[src/rtl/pipe_stage_buf.sv]
// Valid/ready pipeline stage register with synchronous flush and an optional
// second (skid) entry so in_ready can come straight from a flop.
module pipe_stage_buf #(
  parameter int               WIDTH      = 32,
  parameter bit               SKID       = 1'b1,
  parameter logic [WIDTH-1:0] RESET_DATA = '0
) (
  input  logic             clk,
  input  logic             rst,
  input  logic             flush,
  input  logic             in_valid,
  output logic             in_ready,
  input  logic [WIDTH-1:0] in_data,
  output logic             out_valid,
  input  logic             out_ready,
  output logic [WIDTH-1:0] out_data,
  output logic [1:0]       occupancy
);

  typedef enum logic [1:0] {
    EMPTY = 2'd0,
    MAIN  = 2'd1,
    FULL  = 2'd2
  } state_e;

  state_e           state_q, state_d;
  logic [WIDTH-1:0] main_q, main_d;
  logic [WIDTH-1:0] skid_q, skid_d;
  logic             accept;
  logic             drain;

  assign out_valid = (state_q != EMPTY);
  assign out_data  = main_q;
  assign occupancy = state_q;

  // With the skid entry present, in_ready depends only on the state flops.
  assign in_ready = SKID ? (state_q != FULL) : (~out_valid | out_ready);
  assign accept   = in_valid & in_ready;
  assign drain    = out_valid & out_ready;

  always_ff @(posedge clk) begin
    if (rst) begin
      state_q <= EMPTY;
      main_q  <= RESET_DATA;
      skid_q  <= '0;
    end else begin
      state_q <= state_d;
      main_q  <= main_d;
      skid_q  <= skid_d;
    end
  end

  always_comb begin
    state_d = state_q;
    main_d  = main_q;
    skid_d  = skid_q;
    if (flush) begin
      state_d = EMPTY;
    end else begin
      case (state_q)
        EMPTY: begin
          if (accept) begin
            main_d  = in_data;
            state_d = MAIN;
          end
        end
        MAIN: begin
          // Without SKID, in_ready blocks the accept-without-drain case.
          if (accept && drain) begin
            main_d = in_data;
          end else if (accept) begin
            skid_d  = in_data;
            state_d = FULL;
          end else if (drain) begin
            state_d = EMPTY;
          end
        end
        FULL: begin
          if (drain) begin
            main_d  = skid_q;
            state_d = MAIN;
          end
        end
        default: state_d = EMPTY;
      endcase
    end
  end

  occupancyBound: assert property (@(posedge clk) disable iff (rst)
    occupancy <= (SKID ? 2'd2 : 2'd1));

  holdStable: assert property (@(posedge clk) disable iff (rst)
    (out_valid && !out_ready && !flush) |=> (out_valid && $stable(out_data)));

endmodule
[config.mk]
export PLATFORM = asap7
export DESIGN_NAME = pipe_stage_buf
export DESIGN_NICKNAME = d
export VERILOG_FILES = /design/src/rtl/pipe_stage_buf.sv
export SDC_FILE = /design/constraint.sdc
export NUM_CORES = 1
export LEC_CHECK = 0
export BUFFER_PORTS_ARGS = -buffer_cell BUFx2_ASAP7_75t_R
export CORE_MARGIN = 1
export CORE_UTILIZATION = 30
export CORNER = TC
export DETAILED_ROUTE_END_ITERATION = 10
export PLACE_DENSITY = 0.48
export SLEW_MARGIN = 20
export SYNTH_ARGS = -nofsm -noshare
export SYNTH_HDL_FRONTEND = slang
export SYNTH_SLANG_ARGS = --single-unit
[constraint.sdc]
# times in ps, capacitances in fF
create_clock -name clk -period 349 [get_ports clk]
set_input_delay 17.45 -clock clk [delete_from_list [all_inputs] [get_ports clk]]
set_output_delay 17.45 -clock clk [all_outputs]
set_load 0.5 [all_outputs]
==> Yosys cells after proc, flatten, opt, wreduce, memory -nomap -nowiden <==
Index checks and enable logic that the tools add are counted.
{ "classes": {"eq_ne": 8, "n_mux": 10, "n_bitwise": 4, "reduce_logical": 8} }
{ "ops": {"columns": ["operator", "count"], "rows": [
  ["$mux 32", 3],
  ["$pmux 32 s3", 1],
  ["$mux 2", 5],
  ["$ne 2x2->1 const B", 5],
  ["$reduce_and 4->1", 2],
  ["$pmux 2 s3", 1],
  ["$reduce_and 5->1", 1],
  ["$ne 3x3->1 const B", 1],
  ["$reduce_bool 3->1", 1],
  ["$and 1x1->1", 2],
  ["$eq 2x1->1 const B", 1],
  ["$eq 2x2->1 const B", 1],
  ["$logic_not 2->1", 1],
  ["$not 1->1", 2],
  ["$reduce_bool 2->1", 1],
  ["$reduce_or 2->1", 1],
  ["$logic_and 1x1->1", 1]
]} }
{ "totals": {"register_bits": 66, "in_bits": 37, "out_inout_bits": 36, "wordCells": 33} }

==> Logic depth before layout (Yosys ltp) <==
Gate-level depths: netlist (run 1).
{ "depth": {"word_depth": 6, "ltp_mapped": 6, "ltp_nobuf": 4} }

==> Worst setup path before layout (run 1) <==
OpenSTA, ideal clock, no wires.
{ "synth_path": {"path_type": "reg2reg", "startpoint": "reg state_q[1], in the netlist occupancy[1]", "endpoint": "reg main_q[0], in the netlist out_data[0]", "setup_time_ps": 17.2, "arrival_ps": 218.4, "required_ps": 331.8, "slack_ps": 113.4, "path_stages_with_launch": 6, "path_buffers": 1, "path_cell_list": "DFFHQNx1 OA211x2 AOI21x1 BUFx3 OA211x2 AO21x2"} }
{ "synth_via": {"elab_chain_cells": 5, "elab_cells_between_ends": 14} }
{ "synth_lines": {"columns": ["item", "line", "source"], "rows": [
  ["start, declared", "26", "state_e state_q, state_d;"],
  ["start signal, assigned", "47", "state_q <= state_d;"],
  ["$ne 2x2->1 or $reduce_bool 2->1 (tied branches)", "37, 32", null],
  ["$and 1x1->1 (on tied branches)", "38, 39", null],
  ["$logic_and 1x1->1", "69", "if (accept && drain) begin"],
  ["$ne 2x2->1 (no line)", null, null],
  ["$reduce_and 5->1 (no line)", null, null],
  ["end signal, assigned", "48", "main_q <= main_d;"],
  ["end, declared", "27", "logic [WIDTH-1:0] main_q, main_d;"]
]} }
Several ways; a longest one is shown, not always the timed one.
A chain may end at the register's enable or synchronous reset.

==> Final worst setup path (run 1) <==
{ "layout_path": {"startpoint": "reg state_q[1], in the netlist occupancy[1]", "endpoint": "reg skid_q[20]"} }
{ "layout_via": {"elab_chain_cells": 5, "elab_cells_between_ends": 8} }
{ "layout_lines": {"columns": ["item", "line", "source"], "rows": [
  ["$ne 2x2->1 or $reduce_bool 2->1 (tied branches)", "37, 32", null],
  ["$and 1x1->1 (on tied branches)", "38, 39", null],
  ["$logic_and 1x1->1", "69", null],
  ["$not 1->1 (no line)", null, null],
  ["$reduce_and 4->1 (no line) *", null, null],
  ["end signal, assigned", "49", "skid_q <= skid_d;"],
  ["end, declared", "28", "logic [WIDTH-1:0] skid_q, skid_d;"]
]} }
Every way passes the cells marked *; elsewhere a longest branch is shown, timed or not.

==> results of run 1 <==
-- synth_stat cells --
cell type	instances
OA211x2	97
INVx1	68
DFFHQNx1	66
NAND2x1	36
AO21x1	35
AO21x2	30
BUFx2	21
BUFx3	12
BUFx12f	3
OAI21x1	2
AND2x2	1
AND3x1	1
AND4x1	1
AOI21x1	1
BUFx6f	1
INVx2	1
NOR2x2	1
OA21x2	1
OR3x1	1
OR4x1	1
-- power breakdown --
group	internal [mW]	switching, mW	leakage [nW]
clock	0.0627	0.0757	1.48
sequential	0.234	0.00296	14.6
combinational	0.0402	0.0319	38.1
total	0.337	0.111	54.1
-- final cells by class --
cell class / instances / area [sq um] / area share [%]
clock buffers: 14 / 1.33 / 2.32
repair buffers: 122 / 9.21 / 16.1
multi-input cells: 208 / 21.7 / 37.9
well taps: 92 / 2.68 / 4.69
flip-flops and latches: 66 / 19.2 / 33.7
inverters: 69 / 3.05 / 5.33
-- critical path: stages (launching register included) --
cell,delay (ps)
DFFHQNx1,73
NAND2x1,21
OR4x1,75
BUFx6f,48
NAND2x1,17
OA211x2,28
-- logic make-up after synthesis --
kind of cell / after synthesis / synth area share (%)
AO/OA/AOI/OAI: 166 / 37.7
buffers and inverters: 106 / 13.8
flip-flops: 66 / 40.6
AND/OR/NAND/NOR: 42 / 7.93
-- registers in the layout, indices dropped and copies added (netlist names) --
register / flops
skid_q: 32
occupancy: 2
out_data: 32
-- per-layer routing --
| layer | GRT usage (%) | vias to the layer above | part of all wire [%] |
|---|---|---|---|
| M7 | 0 | - | 0 |
| M6 | 0 | 0 | 0 |
| M5 | 2.49 | 0 | 3.8 |
| M4 | 2.32 | 53 | 7.2 |
| M3 | 11.8 | 173 | 46 |
| M2 | 14.0 | 1941 | 42 |
| M1 | - | 1496 | - |
-- how the worst max path moves through the flow --
stage / start / end / slack, ps / depth (start not counted)
2_1_floorplan: occupancy[1] / out_data[0] / 113 / 5
3_3_place_gp: occupancy[1] / skid_q[20] / 68 / 5
3_5_place_dp: occupancy[1] / skid_q[13] / 69 / 5
4_1_cts: occupancy[1] / occupancy[1] / 67 / 3
5_1_grt: occupancy[1] / occupancy[1] / 56 / 3
6_report: occupancy[1] / skid_q[20] / 67 / 5
-- stage by stage --
step                instances  hold WS, ps
global route              571      0.00867
finish                    571         1.72
detailed placement        517         54.8
global placement          517         53.1
floorplan                 380         25.9
CTS                       564        0.154
-- repair_timing --
| action | 4_1_cts | 5_1_grt |
|---|---|---|
| resized for setup | 0 | 0 |
| hold endpoints to repair | 33 | 7 |
| hold buffers | 33 | 7 |
==> qor.yml, run 1 <==
yosys.area.top_type: "DFFHQNx1"
placed_area_sq_um: 52.9
ir_worst_vdd_mv: 1.69
drt-initial-drc-count: 61
crit_type: "register to register"
netlist_instances: 380
wl_m4_microns: 77
fin_skew_ps: 3.47
hpwlAfterDp_microns: 666
die-area_sq_um: 212
wl_m3_microns: 495
die_h_microns: 14.6
layout_common_cells: "BUFx2 (116), OA211x2 (97), INVx1 (67), DFFHQNx1 (66), NAND2x1 (36)"
grt_pass1_vias: 3413
path_clk_slew_ps: 21
clock_sinks: 66
synth_area_sq_um: 47.4
setup_viol: 0
rsz0062_at_grt: "false"
die_w_microns: 14.6
drv_slew: 0
status: "finished clean"
synth_top_area_share_pct: 40.6
min_from: "out_ready"
cts_buffer_depth: 2
max_cap_violations: 0
worst_pin_slew_ps: 161
cts_buffers: 9
synth_area_leaders: "DFFHQNx1 (41%), OA211x2 (24%), NAND2x1 (6.6%)"
max_freq_mhz: 3540
critPathCaptureType: "register"
grt_max_degree: 55
nFillCells: 784
pin_count: 73
drtAntennaViolNets: 0
ys_types: 20
vias: 3663
gp_congestion: 0.516
drc: 0
dp_slack_ps: 69.1
cts-root-buf: "BUFx4"
grt.overflow.total: 0
synth.net_count: 417
cts_setup_buffers: 0
final_common_cell: "BUFx2"
leakagePower_nw: 54.1
reg2reg_from: "occupancy[1]"
antenna_cells: 0
initial_core_util_pct: 30.5
drt_pass1_iterations: 3
cts_tree: "built"
setup_slack_ps: 66.6
fin_crit_ps: 282
worstHoldPathCells: 4
max-slew-margin-rel_pct: 49.7
arrival_ps: 333
drive_gt1_share_pct: 55.9
synth_area_per_cell_sq_um: 0.125
crit_required_ps: 399
total_power_mw: 0.447
worstPathMaxFanout: 28
fin_crit_sh_pct: 80.9
seq_area_frac_synth_pct: 40.6
clock_latency_ps: 62
grt_pass1_wl_mm: 1.68
ys_warn_count: 1
start_kind: "register"
m2_length_microns: 453
rr_endpoint: "skid_q[20]"
fin_area_sq_um: 57.2
hold_class: "primary input to register"
powerDensity_nw_per_um2: 7820
ctsHtreeMaxLevel: 3
fin_nets: 513
setup_tns_ps: 0
ys_ff_latch: 66
routed_wl_mm: 1.07
rrSetupSlack_ps: 67
io_buffers: 72
synthToLayoutAreaGrowth_pct: 20.5
hold_path_end: "occupancy[1]"
final-hold-violation-count: 0
viasPerCell: 6.42
num_rows: 46
coreArea_sq_um: 156
wl_per_cell_microns: 1.87
r2r_cells: 5
fin_util_pct: 36.7
grt.total_usage_pct: 6.24
Power figures use the tool's default switching activity.
==> run 2, diff against run 1 <==
==> constraint.sdc (replaced) <==
# times in ps, capacitances in fF
create_clock -name clk -period 290 [get_ports clk]
set_input_delay 14.5 -clock clk [delete_from_list [all_inputs] [get_ports clk]]
set_output_delay 14.5 -clock clk [all_outputs]
set_load 0.5 [all_outputs]
==> run 2 against run 1 <==
Routed wire length is 1.6% higher. Final cell count grew 4.4%. Via count increased by 4.9%. Global-route usage up 0.12 points. Count of clock-buffer cells in the layout decreased by 2. Register-to-register slack worse by 40 ps. Maximum frequency rose by 7.4%.
==> qor.yml, run 2 (synthesis results as in run 1) <==
crit_type: "register to register"
max_cap_violations: 0  # unchanged
final_common_cell: "BUFx2"
fin_nets: 540  # +5.3%
crit_path_frequent_cell: "NAND2x1"
gp_congestion: 0.507  # -1.6%
drtAntennaViolNets: 0  # unchanged
initial_core_util_pct: 30.5  # unchanged
clock_sinks: 66  # unchanged
worst_pin_slew_ps: 140  # -20.4 ps
crit_required_ps: 340  # -60 ps
drt-initial-drc-count: 104  # +70%
placed_cells: 519  # +0.39%
cts_buffer_depth: 2  # unchanged
status: "finished clean"
start_kind: "register"
max_freq_mhz: 3800  # +7.4%
coreArea_sq_um: 156  # unchanged
max-slew-margin-rel_pct: 56.1  # +6.4 points
vias: 3842  # +4.9%
nFillCells: 826  # +5.4%
synthToLayoutAreaGrowth_pct: 24.6
rsz0062_at_grt: "false"
fin_crit_ps: 263  # -19.4 ps
setup_tns_ps: 0  # unchanged
die_w_microns: 14.6  # unchanged
grt.overflow.total: 0  # unchanged
finalNonFillerCells: 596  # +4.4%
viasPerCell: 6.45  # +0.49%
ctsHtreeMaxLevel: 3  # unchanged
powerDensity_nw_per_um2: 9170  # +17%
hold_class: "primary input to register"
die_h_microns: 14.6  # unchanged
fin_crit_sh_pct: 90.7  # +9.8 points
grt_max_degree: 99  # +80%
path_clk_slew_ps: 21  # about the same
routed_wl_mm: 1.08  # +1.6%
grt_pass1_vias: 3646  # +6.8%
drv_slew: 0  # unchanged
critPathCaptureType: "register"
slowest_delay_ps: 73  # -2 ps
drc: 0  # unchanged
antenna_cells: 0  # unchanged
ir_worst_vdd_mv: 2.12  # +26%
io_buffers: 72  # unchanged
die-area_sq_um: 212  # unchanged
grt.total_usage_pct: 6.37  # +0.12 points
cts_buffers: 9  # unchanged
worstPathMaxFanout: 64  # +130%
cp_cell_sequence: "NAND2x1, OR4x1, BUFx10, NAND2x1, OA211x2"
grt_pass1_wl_mm: 1.71  # +1.9%
hpwlAfterDp_microns: 657  # -1.5%
fin_skew_ps: 3.43  # -0.0415 ps
cts_setup_buffers: 0  # unchanged
drt_pass1_iterations: 4  # +1
num_rows: 46  # unchanged
crit_slowest_cell: "DFFHQNx1"
layout_common_cells: "BUFx2 (137), OA211x2 (97), INVx1 (67), DFFHQNx1 (66), NAND2x1 (36)"
cts-root-buf: "BUFx4"
wl_per_cell_microns: 1.82  # -2.7%
clock_latency_ps: 62  # about the same
leakagePower_nw: 56.2  # +3.7%
cts_tree: "built"
setup_viol: 0  # unchanged
worst_hold_slack_ps: 2.76  # +1.04 ps
final-hold-violation-count: 0  # unchanged
arrival_ps: 313  # -20 ps
drive_gt1_share_pct: 58.1  # +2.2 points
pin_count: 73  # unchanged
-- run 2: layer usage --
layer | vias up | track usage (%) | wire length, microns
M1 | 1548 | - | -
M2 | 2047 | 13.7 | 444
M3 | 192 | 12.5 | 509
M4 | 55 | 2.21 | 84
M5 | 0 | 2.71 | 44
M6 | 0 | 0 | 0
M7 | - | 0 | 0
-- run 2: worst paths after layout --
| kind | slack (ps) | end | cells past startpoint | start |
|---|---|---|---|---|
| worst max-delay path | 27 | skid_q[11] | 5 | occupancy[1] |
| worst max register to register | 27 | skid_q[11] | 5 | occupancy[1] |
| worst min-delay path | 3 | skid_q[12] | 3 | in_data[12] |
| worst min register to register | 83 | skid_q[25] | 2 | skid_q[25] |
-- run 2: worst max-delay path: cells and delay by family, from the launching register on --
family / cells / cell delay (ps)
simple gates: 3 / 87
flops: 1 / 73
buf+inv: 1 / 41
compound gates: 1 / 29
-- run 2: repair_timing --
| item | CTS | global route |
|---|---|---|
| resized for setup | 0 | 0 |
| endpoints found under the hold margin | 33 | 16 |
| hold buffers | 49 | 16 |
-- run 2: per-stage QoR --
step	total power [mW]	setup slack, ps	instance area [sq um]	util, %
floorplan	0.353	54.4	47.4	-
global placement	0.375	37.2	53.1	34.1
finish	0.542	26.9	59.1	38.0
CTS	0.543	27.6	57.9	37.2
detailed placement	0.375	33.4	53.1	34.1
global route	0.561	17.7	59.1	38.0
-- run 2: area by class of cell --
cell class                      instances  area [sq um]  share of cell area, %
Multi-Input combinational cell        208          21.7                   36.6
Inverter                               69          3.05                   5.16
Sequential cell                        66          19.2                   32.6
Tap cell                               92          2.68                   4.54
Clock buffer                           12          1.27                   2.15
Timing Repair Buffer                  149          11.2                   19.0
-- run 2: report_power, final --
group,switching (mW),internal [mW],leakage (nW),total (mW)
clock network,0.0893,0.0746,1.48,0.164
registers,0.00377,0.281,14.6,0.285
logic,0.0397,0.0531,40.1,0.0928
total,0.133,0.409,56.2,0.542
